File: src/rtl/mips789_bus_pkg.sv
// Shared definitions for the MEM-stage data bus bridge: FSM encoding and
// byte-lane conventions of the external request/acknowledge bus.
package mips789_bus_pkg;

    typedef enum logic [1:0] {
        ST_IDLE = 2'd0,
        ST_BUSY = 2'd1,
        ST_DONE = 2'd2
    } bus_state_e;

    // Big-endian lanes: enable bit 3 covers data bits 31:24.
    localparam int unsigned BUS_LANE_MSB_ENABLE = 3;
    localparam logic [3:0]  BUS_BE_ALL_LANES    = 4'hF;

    function automatic logic [3:0] bus_be_for(input logic       is_write,
                                              input logic [3:0] wr_en);
        return is_write ? wr_en : BUS_BE_ALL_LANES;
    endfunction

endpackage

File: src/rtl/dmem_bus_timer.sv
// 8-bit saturating cycle counter that flags when an outstanding bus access
// has waited TIMEOUT_CYC cycles without acknowledge.
module dmem_bus_timer #(
    parameter int unsigned TIMEOUT_CYC = 255
) (
    input  logic clk,
    input  logic rst,
    input  logic clr,
    input  logic en,
    output logic hit
);

    localparam logic [7:0] LIMIT = 8'(TIMEOUT_CYC);

    logic [7:0] count_q;
    logic [7:0] count_d;

    always_comb begin
        count_d = count_q;
        if (clr) begin
            count_d = 8'd0;
        end else if (en && (count_q != 8'hFF)) begin
            count_d = count_q + 8'd1;
        end
    end

    // The current enabled cycle is included, so the FSM can leave BUSY on the
    // very cycle the waited count reaches the limit.
    always_comb begin
        hit = en && !clr && (count_d == LIMIT);
    end

    always_ff @(posedge clk) begin
        if (!rst) begin
            count_q <= 8'd0;
        end else begin
            count_q <= count_d;
        end
    end

endmodule

File: src/rtl/dmem_bus_bridge.sv
// Bridges the single-cycle MEM-stage data port onto a request/acknowledge bus,
// stalling the pipeline with pause until each access completes or times out.
module dmem_bus_bridge
    import mips789_bus_pkg::*;
#(
    parameter int unsigned TIMEOUT_CYC = 255,
    parameter logic [31:0] ERR_RDATA   = 32'h0000_0000
) (
    input  logic        clk,
    input  logic        rst,
    input  logic [31:0] core_addr,
    input  logic [31:0] core_wdata,
    input  logic [3:0]  core_wr_en,
    input  logic        core_rd,
    output logic [31:0] core_rdata,
    output logic        pause,
    output logic        bus_req,
    output logic        bus_we,
    output logic [3:0]  bus_be,
    output logic [31:0] bus_addr,
    output logic [31:0] bus_wdata,
    input  logic        bus_ack,
    input  logic [31:0] bus_rdata,
    output logic        bus_err
);

    bus_state_e  state_q, state_d;
    logic        bus_req_q, bus_req_d;
    logic        bus_we_q, bus_we_d;
    logic [3:0]  bus_be_q, bus_be_d;
    logic [31:0] bus_addr_q, bus_addr_d;
    logic [31:0] bus_wdata_q, bus_wdata_d;
    logic        bus_err_q, bus_err_d;
    logic [31:0] core_rdata_q, core_rdata_d;

    logic req_present;
    logic is_write;
    logic timer_clr;
    logic timer_en;
    logic timer_hit;

    always_comb begin
        is_write    = |core_wr_en;
        req_present = core_rd | is_write;
        timer_clr   = (state_q != ST_BUSY);
        timer_en    = (state_q == ST_BUSY) && !bus_ack;
    end

    dmem_bus_timer #(
        .TIMEOUT_CYC(TIMEOUT_CYC)
    ) u_timer (
        .clk(clk),
        .rst(rst),
        .clr(timer_clr),
        .en (timer_en),
        .hit(timer_hit)
    );

    always_ff @(posedge clk) begin
        if (!rst) begin
            state_q      <= ST_IDLE;
            bus_req_q    <= 1'b0;
            bus_we_q     <= 1'b0;
            bus_be_q     <= 4'h0;
            bus_addr_q   <= 32'h0;
            bus_wdata_q  <= 32'h0;
            bus_err_q    <= 1'b0;
            core_rdata_q <= 32'h0;
        end else begin
            state_q      <= state_d;
            bus_req_q    <= bus_req_d;
            bus_we_q     <= bus_we_d;
            bus_be_q     <= bus_be_d;
            bus_addr_q   <= bus_addr_d;
            bus_wdata_q  <= bus_wdata_d;
            bus_err_q    <= bus_err_d;
            core_rdata_q <= core_rdata_d;
        end
    end

    always_comb begin
        state_d = state_q;
        unique case (state_q)
            ST_IDLE: if (req_present) state_d = ST_BUSY;
            ST_BUSY: if (bus_ack || timer_hit) state_d = ST_DONE;
            ST_DONE: state_d = ST_IDLE;
            default: state_d = ST_IDLE;
        endcase
    end

    always_comb begin
        pause        = 1'b0;
        bus_req_d    = bus_req_q;
        bus_we_d     = bus_we_q;
        bus_be_d     = bus_be_q;
        bus_addr_d   = bus_addr_q;
        bus_wdata_d  = bus_wdata_q;
        bus_err_d    = 1'b0;
        core_rdata_d = core_rdata_q;
        unique case (state_q)
            ST_IDLE: begin
                if (req_present) begin
                    pause       = 1'b1;
                    bus_req_d   = 1'b1;
                    bus_we_d    = is_write;
                    bus_be_d    = bus_be_for(is_write, core_wr_en);
                    bus_addr_d  = core_addr & ~32'h3;
                    bus_wdata_d = core_wdata;
                end
            end
            ST_BUSY: begin
                pause = 1'b1;
                // An acknowledge in the same cycle as the limit still completes normally.
                if (bus_ack) begin
                    bus_req_d = 1'b0;
                    if (!bus_we_q) core_rdata_d = bus_rdata;
                end else if (timer_hit) begin
                    bus_req_d = 1'b0;
                    bus_err_d = 1'b1;
                    if (!bus_we_q) core_rdata_d = ERR_RDATA;
                end
            end
            default: begin
                pause = 1'b0;
            end
        endcase
        if (!rst) pause = 1'b0;
    end

    assign core_rdata = core_rdata_q;
    assign bus_req    = bus_req_q;
    assign bus_we     = bus_we_q;
    assign bus_be     = bus_be_q;
    assign bus_addr   = bus_addr_q;
    assign bus_wdata  = bus_wdata_q;
    assign bus_err    = bus_err_q;

endmodule

File: config.mk
export PLATFORM = asap7
export DESIGN_NAME = dmem_bus_bridge
export DESIGN_NICKNAME = d
export VERILOG_FILES = /design/src/rtl/mips789_bus_pkg.sv /design/src/rtl/dmem_bus_timer.sv /design/src/rtl/dmem_bus_bridge.sv
export SDC_FILE = /design/constraint.sdc
export NUM_CORES = 1
export LEC_CHECK = 0
export BUFFER_PORTS_ARGS = -buffer_cell BUFx2_ASAP7_75t_R
export CORE_MARGIN = 2
export CORE_UTILIZATION = 25
export CORNER = WC
export DETAILED_ROUTE_END_ITERATION = 6
export GPL_ROUTABILITY_DRIVEN = 0
export HOLD_SLACK_MARGIN = 12.0
export PLACE_DENSITY = 0.49
export SYNTH_ARGS = -nofsm -noshare
export SYNTH_HDL_FRONTEND = slang
export SYNTH_SLANG_ARGS = --single-unit
File: constraint.sdc
# times in ps, capacitances in fF
create_clock -name clk -period 1390 [get_ports clk]
set_input_delay 139 -clock clk [delete_from_list [all_inputs] [get_ports clk]]
set_output_delay 139 -clock clk [all_outputs]
set_load 3 [all_outputs]
# After elaboration in Yosys (flattened, before gate mapping)
# Cells that the tools add are included.
[word_totals]
word_cells = 55
output_inout_bits = 104
regBits = 111
input_bits = 104
[classes]
n_mux = 18
n_bitwise = 4
n_reduce_logical = 16
n_eq_ne = 7
add_sub_neg = 1
[op_table]
columns = ["op", "n"]
rows = [
  ["32-bit two-way mux", 4],
  ["8-bit two-way mux", 2],
  ["8-bit by 1-bit adder with 8-bit output, second input constant", 1],
  ["8-bit == test, second input constant", 1],
  ["8-bit != test, second input constant", 1],
  ["1-bit two-way mux", 6],
  ["3-bit AND reduction", 2],
  ["1-bit logical AND", 4],
  ["2-bit two-way mux", 2],
  ["4-bit two-way mux", 1],
  ["2-bit by 1-bit != test with 1-bit output, second input constant", 2],
  ["1-bit one-hot mux with 2 select lines", 2],
  ["2-bit one-hot mux with 2 select lines", 1],
  ["2-bit AND reduction", 2],
  ["2-bit nonzero test", 2],
  ["4-bit OR reduction", 1],
  ["3-bit != test, second input constant", 1],
  ["1-bit NOT", 3],
  ["3-bit OR reduction", 1],
  ["2-bit by 1-bit == test with 1-bit output, second input constant", 1],
  ["1-bit logical NOT", 2],
  ["2-bit logical NOT", 1],
  ["2-bit != test, second input constant", 1],
  ["1-bit logical OR", 1],
  ["1-bit OR", 1],
]

# Longest topological paths before layout
# Gate-level depths: netlist (run 1).
[logic_depth]
depth_word = 10
mapped_depth = 8

# Modules after synthesis
# A second synthesis (run 1) with hierarchy kept.
[unflattened]
hier_cells = 668
hier_area_um2 = 78.849
[by_module_without_submodules]
columns = ["mod", "instances", "seq_area_each_um2", "area_per_inst_um2", "cells_each"]
rows = [
  ["dmem_bus_bridge", 1, 30.035, 72.565, 617],
  ["dmem_bus_timer", 1, 2.333, 6.284, 51],
]

# Least setup slack after synthesis (run 1)
# Ideal clock, no wire load.
[synth_timing]
path_kind = "input to register"
start = "in bus_ack"
end = "reg state_q[0]"
t_required_ps = 1381.8
stages = 8
n_path_buf = 2
arrival_ps = 517.0
setup_slack_ps = 864.8
path_cell_list = "BUFx6f OR5x1 OR5x1 OAI21x1 AND4x2 NAND3x2 AO32x1 BUFx3"
[synth_via]
elab_chain_len = 10
word_cells_on_any_way = 11
classes_between = "eq/ne (2); mux (2); reduce/logical (7)"
[synth_lines]
columns = ["element", "line", "source"]
rows = [
  ["start: declaration", "dmem_bus_bridge.sv:22", "input logic bus_ack,"],
  ["1-bit logical NOT", "dmem_bus_bridge.sv:46", "timer_en = (state_q == ST_BUSY) && !bus_ack;"],
  ["1-bit logical AND", "dmem_bus_bridge.sv:46", ""],
  ["1-bit logical AND", "dmem_bus_timer.sv:22", "end else if (en && (count_q != 8'hFF)) begin"],
  ["8-bit two-way mux", "dmem_bus_timer.sv:22", ""],
  ["8-bit two-way mux", "dmem_bus_timer.sv:20", "if (clr) begin"],
  ["8-bit == test", "dmem_bus_timer.sv:30", "hit = en && !clr && (count_d == LIMIT);"],
  ["1-bit logical AND", "dmem_bus_timer.sv:30", ""],
  ["1-bit logical OR (*)", "dmem_bus_bridge.sv:85", "ST_BUSY: if (bus_ack || timer_hit) state_d = ST_DONE;"],
  ["2-bit by 1-bit != test with 1-bit output (no line) (*)", "-", ""],
  ["2-bit AND reduction (no line) (*)", "-", ""],
  ["end signal: assignment", "dmem_bus_bridge.sv:70", "state_q <= state_d;"],
  ["end: declaration", "dmem_bus_bridge.sv:27", "bus_state_e state_q, state_d;"],
]
# Mark *: on every way between the ends. The rest lies on a longest branch, timed or not.
# A chain may end at the register's enable or synchronous reset.

# Worst setup path after layout (run 1)
[layout_timing]
start = "reg state_q[1]"
end = "reg core_rdata_q[3], in the netlist core_rdata[3]"
[layout_via]
elab_chain_len = 9
word_cells_on_any_way = 12
classes_between = "eq/ne (3); mux (2); reduce/logical (7)"
[layout_lines]
columns = ["element", "line", "source"]
rows = [
  ["2-bit by 1-bit == test with 1-bit output", "dmem_bus_bridge.sv:46, dmem_bus_bridge.sv:100", ""],
  ["1-bit logical AND", "dmem_bus_bridge.sv:46", ""],
  ["1-bit logical AND", "dmem_bus_timer.sv:22", ""],
  ["8-bit two-way mux", "dmem_bus_timer.sv:22", ""],
  ["8-bit two-way mux", "dmem_bus_timer.sv:20", ""],
  ["8-bit == test", "dmem_bus_timer.sv:30", ""],
  ["1-bit logical AND", "dmem_bus_timer.sv:30", ""],
  ["2-bit nonzero test (no line)", "-", ""],
  ["3-bit AND reduction (no line) (*)", "-", ""],
  ["end signal: assignment", "dmem_bus_bridge.sv:77", "core_rdata_q <= core_rdata_d;"],
  ["end: declaration", "dmem_bus_bridge.sv:34", "logic [31:0] core_rdata_q, core_rdata_d;"],
]
# Marked as above.

==> metrics.md, run 1 <==
| Metric | Value |
|---|---|
| Run status | `complete, no violations` |
| Avg Cell Area, Syn | `0.119 µm²` |
| Ant diodes | `0` |
| CTS Root Cell | `BUFx4` |
| Sequential area share after synthesis | `about two fifths` |
| Gate Count Post-Synth | `675` |
| Pwr dens | `2090 nW/µm²` |
| Fin. Hold Viols | `0` |
| Drt initial violations | `185` |
| DRT Wirelength | `2.29 mm` |
| Skew final | `just over 9 ps` |
| Post-CTS setup buffers | `0` |
| Routed via count | `6145` |
| Post_cts resized | `0` |
| ANT nets after route | `0` |
| Fmax | `1620 MHz` |
| Startpoint of the worst hold path | `core_wdata[20]` |
| Layout cell share with drive strength beyond 1 | `48.7%` |
| Reg-to-reg endpoint | `core_rdata[3]$_SDFFE_PN0P_` |
| Complex-gate fraction of the synthesized area | `28.4%` |
| Syn. warnings | `1` |
| Period utilization | `44.5%` |
| Die area | `480 µm²` |
| GRT overflow | `0` |
| XOR/XNOR Fraction of Synth Area | `0%` |
| CP Launch Type | `register` |
| DRC | `0` |
| Slew @ Worst Pin | `about 220 ps` |
| First-pass GRT wire length | `~3.3 mm` |
| Wirelength per Cell | `2.51 µm` |
| Total CTS buffers | `9` |
| Simple-gate share of the synthesized area | `13.7%` |
| Final Slew Violations | `0` |
| Worst skew pair latency | `103 ps` |
| Vias in the first global route | `5565` |
| Slowest Stage Delay on Critical Path | `124 ps` |
| Critical Path, Cell by Cell | `INVx1 -> OR3x1 -> BUFx2 -> NOR2x1 -> BUFx2 -> AO32x1 -> AO21x2` |
| Share of flip-flops with an asynchronous set or reset | `0%` |
| Largest family of logic cells by synthesized area | `compound AO/OA/AOI/OAI gates` |
| Largest net degree at the start of global routing | `102` |
| Crit. End Element | `register` |
| Post-Place Cells | `895` |
| Number of iterations in the first detailed-routing pass | `4` |
| CTS Hold Bufs | `0` |
| Crit-path max FO | `33` |
| Synth top area share | `about two fifths` |
| Adder-cell share of the synthesized area | `0%` |
| Fin Setup TNS | `0 ps` |
| Post-detail-place hpwl | `1.63 mm` |
| IO Pins | `208` |
| Final net count | `880` |
| Starting Density | `25.7%` |
| H-Tree Depth | `3` |
| Clock buffer depth | `2` |
| Filler Cell Count | `1483` |
| VDD IR max | `between 0.6 and 0.7 mV` |
| Cells on worst reg2reg path | `7` |
| Via density | `6.75` |
| Post-Layout Cell Count | `910` |
| Clock slew at reported path FFs | `roughly 53 ps` |
| Total Routing Usage GR | `5.54%` |
| Synth unique cells | `31` |
| Post-synth top cells | `BUFx2, INVx1, DFFHQNx1` |
| # clock sinks | `111` |
| Row cnt | `65` |
| Family with the most delay on the worst path | `buffers and inverters` |
| Crit Path Class | `register to register` |
| Max-cap violations | `0` |
| Most frequent cell after synthesis | `BUFx2` |
| Area grow syn2layout | `15.4%` |
| Synth area leader | `DFFHQNx1` |
| Hold Path End | `bus_wdata[20]$_SDFFE_PN0P_` |
| I/O Buffers | `between 200 and 250` |
| Chip Height | `~22 µm` |
| Mapped Area | `roughly 80 µm²` |
| Reg2Reg Setup Slack | `772 ps` |
| Final setup vio count | `0` |
| Worst hold path class | `primary input to register` |
| #FFs+latches synth | `around 110` |
| Hold path cells | `2` |
| Slew HR | `30.5%` |
| Slowest-stage cell, CP | `DFFHQNx1` |
| Period minus WS final | `roughly 620 ps` |
| Worst path required time | `1490 ps` |
| Leakage | `approximately 1200 nW` |
| R2r startpoint | `state_q[1]$_SDFFE_PN0P_` |
| Die Wd | `21.9 µm` |
| Worst path arrival time | `between 700 and 800 ps` |
| Area of the core | `about 310 µm²` |
| Ys flop type | `DFFHQNx1` |
| RSZ-0062 raised after global routing | `no` |
| CTS tree | `done` |
| Ranking of synthesized cells by area | `DFFHQNx1, BUFx2, OA211x2, AO21x1, INVx1` |
| CP bufs+invs | `3` |
| Critical Path Most Common Cell | `BUFx2` |
==> where the power goes <==
group	leakage (nW)	switching (mW)	total, mW	internal (mW)
clock	35.8	0.0266	0.0454	0.0188
sequential	307	0.00249	0.0894	0.0866
combinational	824	0.0307	0.0584	0.0269
==> kinds of logic (layout without fill, tap and decap cells) <==
logic type | after synthesis | count (layout)
buffers and inverters | 233 | 337
flip-flops | 111 | 111
AND/OR/NAND/NOR | 117 | 117
other | 1 | 2
AO/OA/AOI/OAI | 213 | 213
==> area by class of cell <==
cell class	count	area (µm²)	area share, %
Clock buffer	11	1.56	1.69
Clock inverter	4	0.612	0.662
Inverter	113	4.96	5.36
Multi-Input combinational cell	330	33.8	36.5
Sequential cell	111	32.4	35.0
Tap cell	130	3.79	4.10
Tie cell	2	0.0875	0.0945
Timing Repair Buffer	209	15.4	16.6
==> routing by layer <==
layer / track usage [%] / wire length [µm] / up-vias
M1: - / - / 2431
M2: 12.2 / 924 / 3205
M3: 9.12 / 904 / 400
M4: 3.68 / 300 / 109
M5: 2.54 / 156 / 0
M6: 0 / 0 / 0
M7: 0 / 0 / -
==> worst register-to-register path, stage by stage (launching register included) <==
cell      delay, ps
DFFHQNx1        124
INVx1            64
OR3x1            39
BUFx2            84
NOR2x1          107
BUFx2            93
AO32x1           68
AO21x2           40
==> sequential cells by signal, indices dropped and copies added (netlist names) <==
register and flops:
bus_addr 30, bus_be 4, bus_err 1, bus_req 1, bus_wdata 32, bus_we 1, core_rdata 32, state_q 2
u_timer.count_q 8
==> per-stage QoR <==
step | cell area (µm²) | util, % | hold WS, ps | power (mW) | setup WS [ps]
after floorplan | 80.3 | - | 99.5 | 0.141 | 865
after global routing | 92.6 | 29.6 | 64.0 | 0.201 | 743
after global placement | 90.4 | 28.9 | 102 | 0.152 | 701
after CTS | 92.6 | 29.6 | 70.0 | 0.196 | 764
after detailed placement | 90.4 | 28.9 | 101 | 0.152 | 706
final | 92.6 | 29.6 | 75.8 | 0.193 | 772
==> worst max-delay path by stage <==
stage | from | to | cells after the start
2_1_floorplan | bus_ack | state_q[0]$_SDFFE_PN0P_ | 8
3_3_place_gp | core_wr_en[0] | bus_wdata[7]$_SDFFE_PN0P_ | 6
3_5_place_dp | core_wr_en[3] | bus_wdata[7]$_SDFFE_PN0P_ | 6
4_1_cts | state_q[1]$_SDFFE_PN0P_ | core_rdata[3]$_SDFFE_PN0P_ | 7
5_1_grt | state_q[1]$_SDFFE_PN0P_ | core_rdata[23]$_SDFFE_PN0P_ | 7
6_report | state_q[1]$_SDFFE_PN0P_ | core_rdata[3]$_SDFFE_PN0P_ | 7
==> placed cells by master (no fill, tap or decap), drive strengths merged, types with 5 or more instances in the layout <==
cell type / synthesis / final
BUF: 120 / 220
INV: 113 / 116
DFFHQN: 111 / 111
AO21: 94 / 94
OA211: 66 / 66
AND2: 42 / 42
AND3: 35 / 35
AO32: 33 / 33
OA21: 11 / 11
NOR2: 7 / 7
AND4: 7 / 7
OR4: 6 / 6
OR3: 5 / 5
(Power assumes the default switching activity.)
==> inputs of run 2 (changes only) <==
- clock period: 1390 -> 570 ps (I/O delays scaled with it)
==> run 2 against run 1 <==
Compared with the run above: via count grew 9.8%; total power rose to 2.5 times the previous value; sequential power grew 140%; register-to-register slack worse by 710 ps; global-route usage up 0.15 points; clock skew is 0.78 ps lower; cell count grew 15%; largest power group unchanged; count of clock-buffer cells in the layout up 1.
==> metrics.md, run 2 (synthesis results as in run 1) <==
| Metric | Value |
|---|---|
| First-pass GRT wire length | `3.49 mm (was 3.34 mm)` |
| CTS Root Cell | `BUFx4 (unchanged)` |
| Final setup vio count | `0 (unchanged)` |
| Drt initial violations | `189 (was 185)` |
| CP Launch Type | `register (unchanged)` |
| Cells on worst reg2reg path | `7 (unchanged)` |
| Crit-path max FO | `11 (was 33)` |
| Power consumption | `0.492 mW (was 0.193 mW)` |
| Crit. End Element | `register (unchanged)` |
| Leading cell type in the layout, fill and taps excluded | `BUFx2 (unchanged)` |
| Post_cts resized | `0 (unchanged)` |
| Hold path cells | `3 (was 2)` |
| DP Area | `91.5 µm² (was 90.4 µm²)` |
| Finished Core Util | `32.9% (was 29.6%)` |
| Busiest layer in global routing | `M2 (unchanged)` |
| IO Pins | `208 (unchanged)` |
| H-Tree Depth | `3 (unchanged)` |
| Worst path arrival time | `608 ps (was 718 ps)` |
| M3 usage | `9.95% (was 9.12%)` |
| Slowest Stage Delay on Critical Path | `111 ps (was 124 ps)` |
| Design Area, Final | `103 µm² (was 92.6 µm²)` |
| Critical Path, Cell by Cell | `OR5x1 -> OR5x1 -> OAI21x1 -> AND4x2 -> NAND3x2 -> BUFx2 -> AO21x2 (was INVx1 -> OR3x1 -> BUFx2 -> NOR2x1 -> BUFx2 -> AO32x1 -> AO21x2)` |
| Run status | `complete, no violations (unchanged)` |
| Max-cap violations | `0 (unchanged)` |
| CTS tree | `done (unchanged)` |
| Final net count | `1012 (was 880)` |
| Chip Height | `21.9 µm (unchanged)` |
| Via density | `6.47 (was 6.75)` |
| Critical Path Most Common Cell | `OR5x1 (was BUFx2)` |
| I/O Buffers | `203 (unchanged)` |
| Commonest cells after routing, fill and taps aside | `BUFx2, INVx1, DFFHQNx1 (unchanged)` |
| Pwr dens | `4780 nW/µm² (was 2090 nW/µm²)` |
| GR Util M4 | `3.09% (was 3.68%)` |
| # clock sinks | `111 (unchanged)` |
| Period minus WS final | `506 ps (was 618 ps)` |
| DRT Wirelength | `2.36 mm (was 2.29 mm)` |
| Final Slew Violations | `0 (unchanged)` |
| Number of iterations in the first detailed-routing pass | `4 (unchanged)` |
| M2 Resource Use GR | `13.0% (was 12.2%)` |
| Clock buffer depth | `2 (unchanged)` |
| Worst path depth | `7 (unchanged)` |
| Wirelength per Cell | `2.26 µm (was 2.51 µm)` |
| Vias in the first global route | `6029 (was 5565)` |
| Fin. Hold Viols | `0 (unchanged)` |
| Starting Density | `25.7% (unchanged)` |
| Routed via count | `6748 (was 6145)` |
| Post-Layout Cell Count | `1043 (was 910)` |
| Largest net degree at the start of global routing | `108 (was 102)` |
| Fin Setup TNS | `0 ps (unchanged)` |
| Filler Cell Count | `1500 (was 1483)` |
| Slew @ Worst Pin | `230 ps (was 223 ps)` |
| Worst path required time | `672 ps (was 1490 ps)` |
| GRT overflow | `0 (unchanged)` |
| RSZ-0062 raised after global routing | `no (unchanged)` |
| ANT nets after route | `0 (unchanged)` |
| Post-Place Cells | `909 (was 895)` |
| DRC | `0 (unchanged)` |
| Crit Path Class | `register to register (unchanged)` |
| Die Wd | `21.9 µm (unchanged)` |
| Ant diodes | `0 (unchanged)` |
| Total CTS buffers | `9 (unchanged)` |
| Leakage | `1310 nW (was 1170 nW)` |
| Worst hold path class | `primary input to register (unchanged)` |
| Slowest-stage cell, CP | `DFFHQNx1 (unchanged)` |
| Slew HR | `28.0% (was 30.5%)` |
| Post-CTS setup buffers | `0 (unchanged)` |
| Worst skew pair latency | `103 ps (about the same)` |
| Clock slew at reported path FFs | `52 ps (was 53 ps)` |
| Die area | `480 µm² (unchanged)` |
| Row cnt | `65 (unchanged)` |
| Area of the core | `313 µm² (unchanged)` |
| Post-detail-place hpwl | `1.64 mm (was 1.63 mm)` |
| Area grow syn2layout | `28.1% (was 15.4%)` |
| CP bufs+invs | `1 (was 3)` |
| Fmax | `1980 MHz (was 1620 MHz)` |
| Total Routing Usage GR | `5.69% (was 5.54%)` |
| Skew final | `8.55 ps (was 9.33 ps)` |
| Layout cell share with drive strength beyond 1 | `56.2% (was 48.7%)` |
| Family with the most delay on the worst path | `simple AND/OR/NAND/NOR gates (was buffers and inverters)` |
| CTS Hold Bufs | `98 (was 0)` |
| Period utilization | `88.7% (was 44.5%)` |
| VDD IR max | `1.81 mV (was 0.645 mV)` |
-- run 2: cell count changes in the layout (fill, tap and decap cells not counted), sizes merged --
cell and change:
BUF +133, INV -1, CKINVDC +1
-- run 2: per-stage QoR --
stage	setup slack, ps	hold WS (ps)
after floorplan	103	96.2
after global placement	59.4	102
after CTS	62.5	12.5
after global routing	47.2	12.2
final	64.2	22.5
after detailed placement	60.0	101
-- run 2: final timing paths --
| kind | start | slack (ps) | endpoint |
|---|---|---|---|
| worst max-delay path | u_timer.count_q[0]$_SDFF_PN0_ | 64 | core_rdata[8]$_SDFFE_PN0P_ |
| worst min-delay path | core_wdata[16] | 22 | bus_wdata[16]$_SDFFE_PN0P_ |
| worst max register to register | u_timer.count_q[0]$_SDFF_PN0_ | 64 | core_rdata[8]$_SDFFE_PN0P_ |
| worst min register to register | bus_be[2]$_SDFFE_PN0P_ | 101 | bus_be[2]$_SDFFE_PN0P_ |
-- run 2: final cells by class --
cell class / instances / area (µm²) / share of cell area, %
well taps: 130 / 3.79 / 3.69
tie cells: 2 / 0.0875 / 0.0851
inverters: 113 / 4.96 / 4.82
flip-flops and latches: 111 / 32.4 / 31.5
clock inverters: 4 / 0.904 / 0.879
repair buffers: 341 / 25.1 / 24.4
multi-input cells: 330 / 33.8 / 32.9
clock buffers: 12 / 1.76 / 1.72
-- run 2: per-layer routing --
metal,up-vias,routed length (µm),share of wire [%]
M2,3538,974,41
M6,0,0,0
M4,109,267,11
M3,405,1010,43
M5,0,114,4.8
M7,-,0,0
M1,2696,-,-
-- run 2: worst reg2reg max path: stages, from the launching register on --
cell,delay [ps]
DFFHQNx1,111
OR5x1,92
OR5x1,84
OAI21x1,19
AND4x2,63
NAND3x2,36
BUFx2,59
AO21x2,42
-- run 2: where the power goes --
part	total [mW]	internal (mW)	switching (mW)
combinational	0.155	0.0747	0.0792
sequential	0.217	0.211	0.00545
clock	0.120	0.0525	0.0674
total	0.492	0.339	0.152
